### src/rtl/audio_in.sv
// I2S capture deserializer: syncs BCLK/LRCLK/ADCDAT onto CLK, emits stereo pairs.
// Ports: CLK, RESET_N, BCLK, LRCLK, ADCDAT in; left, right, sample_valid, frame_err out.
module audio_in #(
  parameter int DATA_WIDTH = 16,
  parameter int I2S_DELAY  = 1
) (
  input  logic                         CLK,
  input  logic                         RESET_N,
  input  logic                         BCLK,
  input  logic                         LRCLK,
  input  logic                         ADCDAT,
  output logic signed [DATA_WIDTH-1:0] left,
  output logic signed [DATA_WIDTH-1:0] right,
  output logic                         sample_valid,
  output logic                         frame_err
);

  localparam int CW = $clog2(DATA_WIDTH + 1);

  typedef enum logic [1:0] {
    IDLE,
    SKIP,
    SHIFT,
    DONE
  } state_t;

  state_t state_q, state_d;

  logic [2:0] bclk_q;
  logic [1:0] lr_q;
  logic [1:0] dat_q;
  logic       lr_last_q;
  logic       lr_seen_q;

  logic [DATA_WIDTH-1:0] shift_q, shift_d;
  logic [CW-1:0]         cnt_q, cnt_d;
  logic                  ch_q, ch_d;
  logic [DATA_WIDTH-1:0] hold_q, hold_d;
  logic                  ok_q, ok_d;
  logic [DATA_WIDTH-1:0] rword_q, rword_d;
  logic                  pend_q, pend_d;
  logic                  err_q, err_d;
  logic [DATA_WIDTH-1:0] left_q, left_d;
  logic [DATA_WIDTH-1:0] right_q, right_d;
  logic                  valid_q, valid_d;

  logic bclk_rise;
  logic lr_s;
  logic dat_s;
  logic lr_edge;

  assign bclk_rise = bclk_q[1] & ~bclk_q[2];
  assign lr_s      = lr_q[1];
  assign dat_s     = dat_q[1];
  // LRCLK is compared against its value at the previous BCLK rise,
  // so an edge is only seen together with a BCLK rising edge.
  assign lr_edge   = bclk_rise & lr_seen_q & (lr_s != lr_last_q);

  always_ff @(posedge CLK or negedge RESET_N) begin
    if (!RESET_N) begin
      bclk_q    <= '0;
      lr_q      <= '0;
      dat_q     <= '0;
      lr_last_q <= 1'b0;
      lr_seen_q <= 1'b0;
    end else begin
      bclk_q <= {bclk_q[1:0], BCLK};
      lr_q   <= {lr_q[0], LRCLK};
      dat_q  <= {dat_q[0], ADCDAT};
      if (bclk_rise) begin
        lr_last_q <= lr_s;
        lr_seen_q <= 1'b1;
      end
    end
  end

  always_ff @(posedge CLK or negedge RESET_N) begin
    if (!RESET_N) begin
      state_q <= IDLE;
      shift_q <= '0;
      cnt_q   <= '0;
      ch_q    <= 1'b0;
      hold_q  <= '0;
      ok_q    <= 1'b0;
      rword_q <= '0;
      pend_q  <= 1'b0;
      err_q   <= 1'b0;
      left_q  <= '0;
      right_q <= '0;
      valid_q <= 1'b0;
    end else begin
      state_q <= state_d;
      shift_q <= shift_d;
      cnt_q   <= cnt_d;
      ch_q    <= ch_d;
      hold_q  <= hold_d;
      ok_q    <= ok_d;
      rword_q <= rword_d;
      pend_q  <= pend_d;
      err_q   <= err_d;
      left_q  <= left_d;
      right_q <= right_d;
      valid_q <= valid_d;
    end
  end

  logic [DATA_WIDTH-1:0] word;
  logic                  last;
  logic                  start;
  logic                  complete;

  assign word = {shift_q[DATA_WIDTH-2:0], dat_s};
  assign last = (cnt_q == CW'(DATA_WIDTH - 1));

  always_comb begin
    state_d  = state_q;
    shift_d  = shift_q;
    cnt_d    = cnt_q;
    ch_d     = ch_q;
    hold_d   = hold_q;
    ok_d     = ok_q;
    rword_d  = rword_q;
    pend_d   = 1'b0;
    err_d    = 1'b0;
    left_d   = left_q;
    right_d  = right_q;
    valid_d  = 1'b0;
    start    = 1'b0;
    complete = 1'b0;

    if (pend_q) begin
      left_d  = hold_q;
      right_d = rword_q;
      valid_d = 1'b1;
    end

    if (bclk_rise) begin
      unique case (state_q)
        IDLE: start = lr_edge;
        SKIP: begin
          if (lr_edge) begin
            start = 1'b1;
          end else begin
            shift_d = {{(DATA_WIDTH-1){1'b0}}, dat_s};
            cnt_d   = CW'(1);
            state_d = SHIFT;
          end
        end
        SHIFT: begin
          if (last) begin
            complete = 1'b1;
            shift_d  = word;
            state_d  = DONE;
            start    = lr_edge;
          end else if (lr_edge) begin
            err_d = 1'b1;
            ok_d  = 1'b0;
            start = 1'b1;
          end else begin
            shift_d = word;
            cnt_d   = cnt_q + CW'(1);
          end
        end
        DONE: start = lr_edge;
        default: state_d = IDLE;
      endcase
    end

    if (complete) begin
      if (ch_q) begin
        hold_d = word;
        ok_d   = 1'b1;
      end else begin
        ok_d = 1'b0;
        if (ok_q) begin
          rword_d = word;
          pend_d  = 1'b1;
        end
      end
    end

    // A new half-frame; the coinciding BCLK bit is either the
    // delay slot or the MSB of the new word.
    if (start) begin
      ch_d = lr_s;
      if (I2S_DELAY != 0) begin
        state_d = SKIP;
        cnt_d   = '0;
      end else begin
        state_d = SHIFT;
        shift_d = {{(DATA_WIDTH-1){1'b0}}, dat_s};
        cnt_d   = CW'(1);
      end
    end
  end

  assign left         = left_q;
  assign right        = right_q;
  assign sample_valid = valid_q;
  assign frame_err    = err_q;

endmodule

### config.mk
export PLATFORM = asap7
export DESIGN_NAME = audio_in
export DESIGN_NICKNAME = d
export VERILOG_FILES = /design/src/rtl/audio_in.sv
export SDC_FILE = /design/constraint.sdc
export NUM_CORES = 1
export LEC_CHECK = 0
export ABC_AREA = 0
export BUFFER_PORTS_ARGS = -buffer_cell BUFx2_ASAP7_75t_R
export CAP_MARGIN = 5
export CORE_MARGIN = 1.2
export CORE_UTILIZATION = 40
export CORNER = TC
export CTS_CLUSTER_SIZE = 25
export DETAILED_ROUTE_END_ITERATION = 10
export GPL_ROUTABILITY_DRIVEN = 0
export HOLD_SLACK_MARGIN = 6.0
export PLACE_DENSITY_LB_ADDON = 0.1
export SETUP_SLACK_MARGIN = 15.0
export SLEW_MARGIN = 20
export SYNTH_ARGS = -nofsm -noshare
export SYNTH_HDL_FRONTEND = slang
export SYNTH_SLANG_ARGS = --single-unit
### constraint.sdc
# times in ps, capacitances in fF
create_clock -name CLK -period 293 [get_ports CLK]
set_clock_uncertainty 5 [all_clocks]
set_input_delay 14.65 -clock CLK [delete_from_list [all_inputs] [get_ports CLK]]
set_output_delay 14.65 -clock CLK [all_outputs]
set_load 1 [all_outputs]
## Word level (Yosys, flattened, before mapping)

Cells that the tools add are included.

| cells by class | value |
|---|---|
| $lt $le $gt $ge | 0 |
| mux-type cells | 35 |
| multipliers | 0 |
| divide/modulo/power cells | 0 |
| reductions and logical operators | 14 |
| bitwise operators | 5 |
| add/subtract/negate cells | 1 |
| shifts and indexed selects | 0 |
| eq/ne operators | 12 |

Operators by type and width:

| cell | count |
|---|---|
| two-way mux 15 bit | 3 |
| one-hot mux 15 bit (2 select lines) | 1 |
| two-way mux 5 bit | 5 |
| two-way mux 1 bit | 19 |
| inequality test 3 bit, second input constant | 5 |
| AND reduction 4 bit | 3 |
| one-hot mux 5 bit (2 select lines) | 1 |
| nonzero test 2 bit | 5 |
| two-way mux 2 bit | 4 |
| adder 5 x 1 -> 5 bit, second input constant | 1 |
| equality test 5 x 4 -> 1 bit, second input constant | 1 |
| AND reduction 5 bit | 1 |
| equality test 2 bit, second input constant | 2 |
| one-hot mux 2 bit (2 select lines) | 1 |
| bitwise AND 1 bit | 3 |
| one-hot mux 1 bit (3 select lines) | 1 |
| AND reduction 3 bit | 1 |
| nonzero test 3 bit | 1 |
| equality test 2 x 1 -> 1 bit, second input constant | 1 |
| zero test 2 bit | 1 |
| inequality test 2 x 1 -> 1 bit, second input constant | 1 |
| inequality test 2 bit, second input constant | 1 |
| NOT 1 bit | 2 |
| AND reduction 2 bit | 1 |
| other kinds (2) | 2 |

| word-level totals | value |
|---|---|
| memories | 0 |
| input bits | 5 |
| latch bits | 0 |
| bits in writable memories | 0 |
| word-level logic and storage cells | 84 |
| bits in read-only memories | 0 |
| bits in registers | 100 |

## Depth between registers and ports, before layout

Gate-level depths: netlist of the first run.

| depth | value |
|---|---|
| word-level depth | 10 |
| mapped depth | 9 |
| gate-level depth less buffers | 6 |

## Least setup slack after synthesis of the first run

No wires, ideal clock.

| path | value |
|---|---|
| path type | register to register |
| from | register cnt_q[1] |
| to | register rword_q[0] |
| required time | 264.0 ps |
| period minus slack after synthesis | 305.3 ps |
| cell stages (with the launch flop) | 7 |
| setup slack | -12.3 ps |
| arrival time | 276.3 ps |
| path buffers | 2 |
| path through | DFFASRHQNx1 > OR3x1 > OR3x1 > OR5x1 > BUFx6f > BUFx3 > AOI21x1 |

| between the ends | value |
|---|---|
| cells in the longest elaborated chain, start to end | 5 |

RTL lines:

| element | line | text |
|---|---|---|
| start: declaration | 36 | `logic [CW-1:0] cnt_q, cnt_d;` |
| start signal: assignment | 94 | `cnt_q <= cnt_d;` |
| equality test 5 x 4 -> 1 bit | 113 | `assign last = (cnt_q == CW'(DATA_WIDTH - 1));` |
| two-way mux 1 bit | 150 | `if (last) begin` |
| two-way mux 1 bit | 138 | `unique case (state_q)` |
| two-way mux 1 bit | 137 | `if (bclk_rise) begin` |
| AND reduction 3 bit (no line) | - |  |
| end signal: assignment | 98 | `rword_q <= rword_d;` |
| end: declaration | 40 | `logic [DATA_WIDTH-1:0] rword_q, rword_d;` |

No other way between the ends.
A chain may end at the register's enable or synchronous reset.

## Final worst setup path of the first run

| path | value |
|---|---|
| from | register cnt_q[1] |
| to | register rword_q[7] |

The elaborated chain is that of the path after synthesis.

==> summary.md, run 1 <==
The run finished with clean final reports. The final-report hold violation count was 0; the fmax was 3.65 GHz. The finished cells cover 78.0 µm².

Once placement finished, the instance area stood at 74.5 µm². The area growth from synthesis to layout is 21.6%. The startpoint-to-endpoint class of the critical path is reg2reg.

Once detail routing completed, the nets flagged for antenna violations numbered 0. The maximum fanout along the worst path came out at 17. The M3 demand-to-capacity share in global routing is 0.129, and the normalized max-slew margin is 0.415. The most repeated cell in the gate-level netlist after synthesis is DFFASRHQNx1_ASAP7_75t_R. The max capacitance violation total is 0, and the number of buffers created by CTS is 9.

The final layout contains routed wiring with a total length of 1120 µm. Including well taps, the total number of placed cells is 618. After global routing the overflow that remains totals 0. The die height is 15.1 µm.

In this run, synthesis produced a sequential element count of 100. The logs give 44 for the largest net degree at the start of global routing and 760 µm for the post-detailed-placement half-perimeter wirelength. Final antenna diode count: 0.

Among all stages on the critical path, the largest delay is contributed by OR5x2_ASAP7_75t_R. In this run the power density over the cells is 9920 mW/mm². The initialized floorplan defines 46 standard-cell rows.

The run gives 2 as the number of buffers on the longest clock path. The most numerous cell type found on the critical path is OR3x1_ASAP7_75t_R. The tools report the number of nets in the finished design as 564. The startpoint identified for the worst register-to-register timing path is cnt_q[1]$_DFFE_PN0P_. The average instance area after synthesis is 0.166 µm². The stage delay of the slowest cell on the critical path was 68 ps; the largest vdd supply drop was 3060 µV. In the synthesized netlist, the number of instances is 387.

The total routing usage reported by global routing was 0.0619. Walking the worst path, the cells encountered are OR3x1, OR3x1, OR5x2, INVx8, AND2x2, AOI21x1. Dividing the detail-routed via count by the number of cells gives 5.98. For the pin with the worst max-slew slack, the measured transition is 187 ps. The logs give 3677 for the via count of the first global-routing pass and 330 ps for the critical path data arrival time. The part of the cycle the worst path needs is 0.935. The global routing M4 resource utilization was 0.0170. Primary flip-flop cell chosen by synthesis mapping: DFFASRHQNx1_ASAP7_75t_R.

The async set-or-reset flop fraction in the synthesized netlist was 1.00. Sorting the synthesized cells by how often they occur yields 100 x DFFASRHQNx1_ASAP7_75t_R, 53 x OA21x2_ASAP7_75t_R, 50 x INVx1_ASAP7_75t_R. The top cell type's share of synthesized area is 0.591.

After clock tree synthesis, the clock-pin slew on the worst setup and hold paths is 28 ps. Setup repair after global routing could not meet its margin everywhere. The first global-routing pass estimated 1790 µm of wire. The endpoint identified for the worst register-to-register timing path is rword_q[7]$_DFFE_PN0P_. The tools report the sequential element share of the synthesized area as 0.591.

The worst setup path is launched from a register. For the number of fillers in the final layout, the log shows 863. The post-layout instance count excluding filler cells is 656. The first TritonRoute pass finished after 4 iterations. The time the worst path needs with I/O delays and setup is 274 ps, and the core footprint is 156 µm².

The effective utilization at floorplan was 0.411. The horizontal die dimension works out to 15.1 µm. The DRC violations left is 0, and the count of buffers inserted at the top-level ports is 38. At the worst endpoint, the required time is 349 ps. The number of warnings printed during yosys synthesis came out at 1. After synthesis the cells add up to 64.2 µm².

After detailed routing, the average wire length per cell comes to 1.70 µm. Measured in cells, the most critical reg-to-reg path has a length of 6. The area of the die is 227 µm². The cell sitting at the root of the clock tree is a BUFx4_ASAP7_75t_R.

Total number of vias: 3926. The endpoint type of the worst setup path was a register. Summed over all cells, the static leakage comes to 62.1 nW. The ratio of cells with drive above 1 in the final layout came out at 0.349. The clock network latency to the later pin of the worst-skew pair was 67 ps. In the post-synthesis netlist, the biggest area contributors are DFFASRHQNx1_ASAP7_75t_R 59%, AOI21x1_ASAP7_75t_R 8.5%, OA21x2_ASAP7_75t_R 8.4%. Type of the worst min-delay path: in2async.

The global routing usage on M2 was 0.133; the total I/O pin count was 39. Slack of the worst reg-to-reg path: 19 ps. Counting every sink on the clock net gives 100. The synthesized design spends more area on one cell type than any other, namely DFFASRHQNx1_ASAP7_75t_R.

TritonCTS built the clock tree. The number of max-slew violations in the final report was 0. For the count of final setup violators, the log shows 0.

The first routing iteration left 83 violations. The tools report the maximum level of the CTS H-tree as 3. Highest-utilization routing layer at the global route stage: M2. The number of distinct standard cells referenced by the synthesized netlist was 27.
-- registers in the layout, indices dropped and copies added, names as in the netlist, 2 cells and up --
| name | flops |
|---|---|
| hold_q | 16 |
| lr_q | 2 |
| bclk_q | 3 |
| cnt_q | 5 |
| state_q | 2 |
| shift_q | 15 |
| dat_q | 2 |
| left | 16 |
| rword_q | 16 |
| right | 16 |
-- metrics by stage --
step	util	power, W	hold slack [ps]	setup slack [ps]	TNS (ps)
4_1_cts	0.497	0.000779	7.70	17.6	0
6_report	0.499	0.000774	4.81	19.0	0
2_1_floorplan	-	0.000504	-11.5	-0.972	-8.60
3_3_place_gp	0.477	0.000543	15.1	16.5	0
5_1_grt	0.499	0.000804	7.96	11.4	0
3_5_place_dp	0.477	0.000545	15.2	10.7	0
-- final cells by class --
class / instances / area, µm² / area share
Clock buffer: 14 / 1.62 / 0.0207
Clock inverter: 2 / 0.190 / 0.00243
Inverter: 51 / 2.35 / 0.0301
Multi-Input combinational cell: 217 / 22.3 / 0.285
Sequential cell: 100 / 37.9 / 0.486
Tap cell: 92 / 2.68 / 0.0344
Tie cell: 100 / 4.37 / 0.0560
Timing Repair Buffer: 80 / 6.65 / 0.0852
-- power by group --
part           internal (W)  switching [W]
clock network      0.000103       0.000131
logic             0.0000728      0.0000886
registers          0.000325      0.0000536
-- metal layers --
metal	wire (µm)	vias up
M7	0	-
M6	0	0
M5	31	0
M4	77	35
M3	562	143
M2	444	2254
M1	-	1494
-- worst max path at each step --
| stage | end | startpoint | slack [ps] | depth (start not counted) |
|---|---|---|---|---|
| 2_1_floorplan | rword_q[3]$_DFFE_PN0P_ | cnt_q[0]$_DFFE_PN0P_ | -1 | 9 |
| 3_3_place_gp | rword_q[7]$_DFFE_PN0P_ | cnt_q[0]$_DFFE_PN0P_ | 16 | 5 |
| 3_5_place_dp | rword_q[7]$_DFFE_PN0P_ | cnt_q[2]$_DFFE_PN0P_ | 11 | 5 |
| 4_1_cts | shift_q[0]$_DFFE_PN0P_ | lr_last_q$_DFFE_PN0P_ | 18 | 5 |
| 5_1_grt | rword_q[8]$_DFFE_PN0P_ | cnt_q[0]$_DFFE_PN0P_ | 11 | 6 |
| 6_report | rword_q[7]$_DFFE_PN0P_ | cnt_q[1]$_DFFE_PN0P_ | 19 | 6 |
-- kinds of logic after synthesis --
logic type / after synthesis / synth area share
AND/OR/NAND/NOR: 99 / 0.147
flip-flops: 100 / 0.591
buffers and inverters: 70 / 0.0636
other: 1 / 0.000682
XOR/XNOR: 2 / 0.00500
AO/OA/AOI/OAI: 115 / 0.193
-- cell usage in the layout, fill, tap and decap left out, drive strengths merged --
cell,netlist,routed
TIEHI,1,100
NOR2,1,1
AND2,36,36
AO32,2,2
NOR3,1,1
OR4,3,3
XOR2,1,1
XNOR2,1,1
OA21,53,53
BUF,19,94
DFFASRHQN,100,100
AND3,8,8
INV,51,53
AND4,3,3
OR5,2,2
OAI21,2,2
OR3,5,5
OR2,2,2
NAND2,38,38
AOI21,47,47
OA211,3,4
AO21,8,8
-- repair_timing --
item	CTS	global route
setup buffers	0	1
pin swaps	0	2
hold buffers	19	0
setup endpoints to repair	16	42
cloned	0	2
gates resized for setup	1	4
hold endpoints to repair	46	0
-- critical path, delay by kind of cell (launching register included) --
family | cells | cell delay, ps
flip-flops | 1 | 66
AND/OR/NAND/NOR | 4 | 162
buffers and inverters | 1 | 24
AO/OA/AOI/OAI | 1 | 9
No activity file was read; power rests on OpenSTA's default activity.
==> inputs of run 2 (changes only) <==
- ABC_AREA: 0 -> unset
- BUFFER_PORTS_ARGS: -buffer_cell BUFx2_ASAP7_75t_R -> -buffer_cell BUFx3_ASAP7_75t_R
- CORE_MARGIN: 1.2 -> unset
==> summary.md, run 2 (synthesized netlist as in run 1, its figures left out) <==
The critical path goes through OR3x1, OR3x1, OR5x2, INVx8, AND2x2, AOI21x1. Max-cap violations in this run came to 0. The design draws 0.000775 W. The M4 layer wire length in the routed design came out at 60 µm. The top cell family by delay on the critical path is simple AND/OR/NAND/NOR gates. Setup repair after global routing could not meet its margin everywhere. The first global-routing pass estimated 1830 µm of wire. The first routing iteration left 78 violations. Startpoint-to-endpoint class of the critical path: reg2reg. The length of routed M3 wiring came out at 567 µm.

The longest clock path from root to sink contains 2 buffers. Subtracting the final worst setup slack from the clock period gives 279 ps. For this design the static power due to leakage is 65.1 nW. Clock tree synthesis inserted a total of 9 buffers.

The effective utilization at floorplan is 0.409. TritonCTS built the clock tree. For this block, the via count after detailed routing is 3935. The post-route antenna net violation count is 0. In this run the horizontal extent of the chip is 14.7 µm. Final worst setup slack: 14.3 ps.

The via count of the first global-routing pass was 3820. The tree is rooted in a BUFx4_ASAP7_75t_R. In the layout the commonest cells are 100 x DFFASRHQNx1_ASAP7_75t_R, 100 x TIEHIx1_ASAP7_75t_R, 53 x OA21x2_ASAP7_75t_R. After routing, the total negative slack on setup checks comes to 0 ps. The average via count per standard cell was 5.98. The worst setup path is captured at a register.

39 I/O pins were placed. The M2 wire length was 458 µm; the core footprint was 157 µm². Share of the core filled with cells in the final layout: 0.502.

The final-report hold violation count is 0, and the average wire per cell in the routed design is 1.71 µm. IR analysis of the VDD net gives a maximum drop of 2910 µV. The largest net degree at the start of global routing came out at 46. The cell with the largest stage delay on the worst path was OR5x2_ASAP7_75t_R.

The buffer and inverter count on the worst path came out at 1. The power per cell area came out at 9830 mW/mm². Maximum fanout along the worst path: 17.

The run finished with clean final reports. STA classifies the critical path startpoint as a register. The final global-route overflow total was 0; the critical path data arrival time was 335 ps.

The count of buffers inserted at the top-level ports works out to 38. The run gives 349 ps as the required time reported for the critical path endpoint. The part of the cycle the worst path needs was 0.951; the number of detailed-routing iterations run before antenna repair was 3.

The placement row count is 46. At the pin with the least slew margin, the transition time is 207 ps. In this run the number of H-tree levels came out at 3.

Cell with the most instances on the worst path: OR3x1_ASAP7_75t_R. The stage delay of the slowest cell on the critical path is 70 ps, and the clock network latency to the later pin of the worst-skew pair is 67 ps. Setup violations remaining at the end of the flow were counted as 0. The die covers 215 µm².

The tools report the number of max-slew violations in the final report as 0. 0 antenna diodes ended up in the layout. The die height came out at 14.7 µm. The run gives 0 as the DRC violations left. After the last flow step, the layout net total stands at 566. The logs give 3.59 GHz for the fmax and 746 µm for the post-detailed-placement half-perimeter wirelength. For the placement-stage worst setup slack, the log shows 9.92 ps.

The final layout contains routed wiring with a total length of 1120 µm. The tree built by TritonCTS fans out to 100 sinks. From synthesis to final layout, the design area changed by 22.9%. The ratio of cells with drive above 1 in the final layout works out to 0.350. The run gives 0.0671 as the total routing usage reported by global routing. The type of the worst min-delay path was in2async.

The tools report the normalized max-slew margin as 0.354. The clock transition at the registers of the reported paths is 29 ps.
-- run 2: area by class of cell --
class | count | area [µm²]
clock buffer | 12 | 1.40
clock inverter | 4 | 0.365
fill | 833 | 78.1
tap | 92 | 2.68
tie | 100 | 4.37
sequential | 100 | 37.9
multi-input combinational | 217 | 22.3
timing repair buffer | 82 | 7.45
inverter | 51 | 2.35
-- run 2: routing by layer --
metal | track usage | up-vias | share of wire
M6 | 0 | 0 | 0
M2 | 0.145 | 2259 | 0.41
M7 | 0 | - | 0
M1 | - | 1498 | -
M5 | 0.0262 | 0 | 0.032
M4 | 0.0160 | 37 | 0.053
M3 | 0.141 | 141 | 0.50
-- run 2: worst register-to-register path, stage delays in order, from the launching register on --
cell	delay, ps
DFFASRHQNx1_ASAP7_75t_R	65
OR3x1_ASAP7_75t_R	36
OR3x1_ASAP7_75t_R	33
OR5x2_ASAP7_75t_R	70
INVx8_ASAP7_75t_R	26
AND2x2_ASAP7_75t_R	29
AOI21x1_ASAP7_75t_R	9
-- run 2: worst paths after layout --
kind	end	cells after the start	from	slack, ps
worst max-delay path	rword_q[9]$_DFFE_PN0P_	6	cnt_q[2]$_DFFE_PN0P_	14
worst min-delay path	right[0]$_DFFE_PN0P_	6	RESET_N	19
worst max register to register	rword_q[9]$_DFFE_PN0P_	6	cnt_q[2]$_DFFE_PN0P_	14
worst min register to register	bclk_q[1]$_DFF_PN0_	1	bclk_q[0]$_DFF_PN0_	39
max in group asynchronous	rword_q[5]$_DFFE_PN0P_	6	RESET_N	179
min in group CLK	dat_q[0]$_DFF_PN0_	6	ADCDAT	22
-- run 2: per-stage QoR --
step / instance area [µm²] / hold WS (ps) / cells
finish: 78.8 / 19.5 / 658
global route: 78.8 / 17.0 / 658
CTS: 78.4 / 18.1 / 655
detailed placement: 75.1 / 13.8 / 618
global placement: 75.1 / 13.7 / 618
floorplan: 68.9 / -11.5 / 486
-- run 2: repair_timing --
item                                    4_1_cts  5_1_grt
endpoints found under the setup margin       17       47
hold buffers                                 21        0
pin swaps                                     1        4
setup buffers                                 0        1
gates resized for setup                       1        4
gates cloned                                  0        2
endpoints found under the hold margin        48        0
-- run 2: power breakdown --
part           switching [W]  total [W]  internal, W  leakage, nW
clock network       0.000138   0.000233    0.0000946         2.19
registers          0.0000542   0.000379     0.000325         15.2
logic              0.0000886   0.000162    0.0000737         47.7
total               0.000281   0.000775     0.000493         65.1
==> inputs of run 3 (changes only) <==
- CORE_UTILIZATION: 40 -> 50
- PLACE_DENSITY_LB_ADDON: 0.1 -> 0.2
==> summary.md, run 3 (synthesized netlist as in run 1, its figures left out) <==
The run finished with clean final reports. The count of buffers inserted at the top-level ports is 38, and the post-route antenna net violation count is 0. For this run, design rule violations remaining after detail routing come to 0. The die height is 13.3 µm. Clock-pin slew was measured on the worst setup and hold paths at 28 ps. Fill cells in the final layout number 672. In this run the worst path has a maximum fanout of 15. The clock passes through at most 2 buffers.

The number of detailed-routing iterations run before antenna repair was 2; the depth of the worst register-to-register path was 7. Summing all multi-input logic gate instances after layout gives 22.2 µm². The cell with the largest stage delay on the worst path is DFFASRHQNx1_ASAP7_75t_R.

The worst path in the final design needs a cycle of 274 ps, including I/O delays and setup. The total I/O pin count is 39. In this design, the stage delay of the slowest critical-path cell is 63 ps.

0 antenna diodes ended up in the layout. In the layout the commonest cells are 100 x DFFASRHQNx1_ASAP7_75t_R, 100 x TIEHIx1_ASAP7_75t_R, 53 x OA21x2_ASAP7_75t_R. The placement row count is 41, and the number of max-slew violations in the final report is 0.

Post-synthesis to final-layout area growth: 21.3%. TritonCTS built the clock tree. The logs give 0 for the final-report hold violation count and 9 for the number of buffers created by CTS.

Derived from the worst setup path, the maximum achievable clock frequency is 3.65 GHz. The clock network latency to the later pin of the worst-skew pair is 66 ps. The logs give 41 for the largest net degree at the start of global routing and 0 for the max capacitance violation total.

The logs give 0 for the final global-route overflow total and 316 ps for the critical path data arrival time. The worst setup path is of the reg2reg kind. The tools report the total number of vias as 3866.

The first global-routing pass estimated 1720 µm of wire. The total routing usage reported by global routing is 0.0740. The tools report the nature of the critical path startpoint as a register. For the post-detailed-placement half-perimeter wirelength, the log shows 719 µm. The length of routed M3 wiring was 525 µm; the slew at the pin closest to its max-slew limit was 185 ps.

The detailed router's first-iteration violation count is 110. The M4 layer wire length in the routed design was 64 µm. The normalized max-slew margin came out at 0.420. Walking the worst path, the cells encountered are BUFx3, BUFx3, NOR3x1, AND3x1, OA211x2, OA21x2, AOI21x1. The die is 13.3 µm wide. The maximum level of the CTS H-tree is 3.

The power per cell area is 9780 mW/mm². Dividing the detail-routed via count by the number of cells gives 6.03. The worst setup path is captured at a register. The M2 wire length is 376 µm. The tightest min-delay check is of the in2async type. The floorplan step defined a die boundary enclosing 178 µm². STA puts the critical path data required time at 335 ps. The tools report the static leakage as 63.9 nW.

After detailed routing, the average wire length per cell comes to 1.56 µm. The buffer and inverter count on the worst path works out to 2. Top cell family by delay on the critical path: compound AO/OA/AOI/OAI gates.

For the sequential cell area, the log shows 37.9 µm². The tools report the master cell of the clock root buffer as BUFx4_ASAP7_75t_R. Across the VDD grid, the largest voltage drop is 4870 µV. The part of the cycle the worst path needs works out to 0.935. In the final timing run, aggregate negative setup slack is 0 ps. In the final design database the tool counted 561 nets. The effective utilization at floorplan was 0.514. The ratio of cells with drive above 1 in the final layout is 0.342, and the via count of the first global-routing pass is 3723. Counting every sink on the clock net gives 100. Setup repair after global routing could not meet its margin everywhere. After detailed routing, the total wire length is 1000 µm. The core footprint is 125 µm², and the final hold slack is 20.1 ps. Cell with the most instances on the worst path: BUFx3_ASAP7_75t_R. Setup violations remaining at the end of the flow were counted as 0. Counting buffers and inverters, the worst setup path is 7 cells deep.
run 3: timing repair:
action | 4_1_cts | 5_1_grt
hold buffers | 20 | 0
resized for setup | 0 | 6
endpoints found under the hold margin | 43 | 0
endpoints found under the setup margin | 4 | 45
pin swaps | 0 | 1
setup buffers | 1 | 2
run 3: worst paths after layout:
check,from,endpoint,slack [ps]
worst max-delay path,cnt_q[0]$_DFFE_PN0P_,shift_q[3]$_DFFE_PN0P_,19
worst min-delay path,RESET_N,hold_q[5]$_DFFE_PN0P_,20
worst max register to register,cnt_q[0]$_DFFE_PN0P_,shift_q[3]$_DFFE_PN0P_,19
worst min register to register,dat_q[0]$_DFF_PN0_,dat_q[1]$_DFF_PN0_,41
max in group asynchronous,RESET_N,shift_q[3]$_DFFE_PN0P_,204
min in group CLK,BCLK,bclk_q[0]$_DFF_PN0_,24
run 3: final cells by class:
| class | instances | area share |
|---|---|---|
| tie cells | 100 | 0.0562 |
| clock buffers | 11 | 0.0170 |
| well taps | 82 | 0.0307 |
| multi-input cells | 216 | 0.285 |
| repair buffers | 78 | 0.0906 |
| inverters | 51 | 0.0303 |
| clock inverters | 3 | 0.00318 |
| flip-flops and latches | 100 | 0.487 |
run 3: stage by stage:
stage,cell area [µm²],power [W],setup slack (ps),utilization,cells
2_1_floorplan,68.9,0.000504,-0.972,-,486
3_3_place_gp,74.4,0.000537,22.6,0.595,604
3_5_place_dp,74.4,0.000540,16.3,0.595,604
4_1_cts,77.5,0.000759,15.1,0.620,639
5_1_grt,77.9,0.000790,11.6,0.623,641
6_report,77.9,0.000761,19.1,0.623,641
run 3: where the power goes:
group	switching, W	total, W	internal [W]
registers	0.0000584	0.000384	0.000325
clock network	0.000128	0.000217	0.0000888
logic	0.0000855	0.000161	0.0000751
run 3: tightest hold or removal path: cells and delay by family:
family	cells	cell delay, ps
buffers and inverters	6	110
run 3: routing by layer:
layer / GRT usage / part of all wire / vias up
M1: - / - / 1483
M2: 0.163 / 0.38 / 2192
M3: 0.152 / 0.52 / 158
M4: 0.0179 / 0.064 / 33
M5: 0.0322 / 0.035 / 0
M6: 0 / 0 / 0
M7: 0 / 0 / -
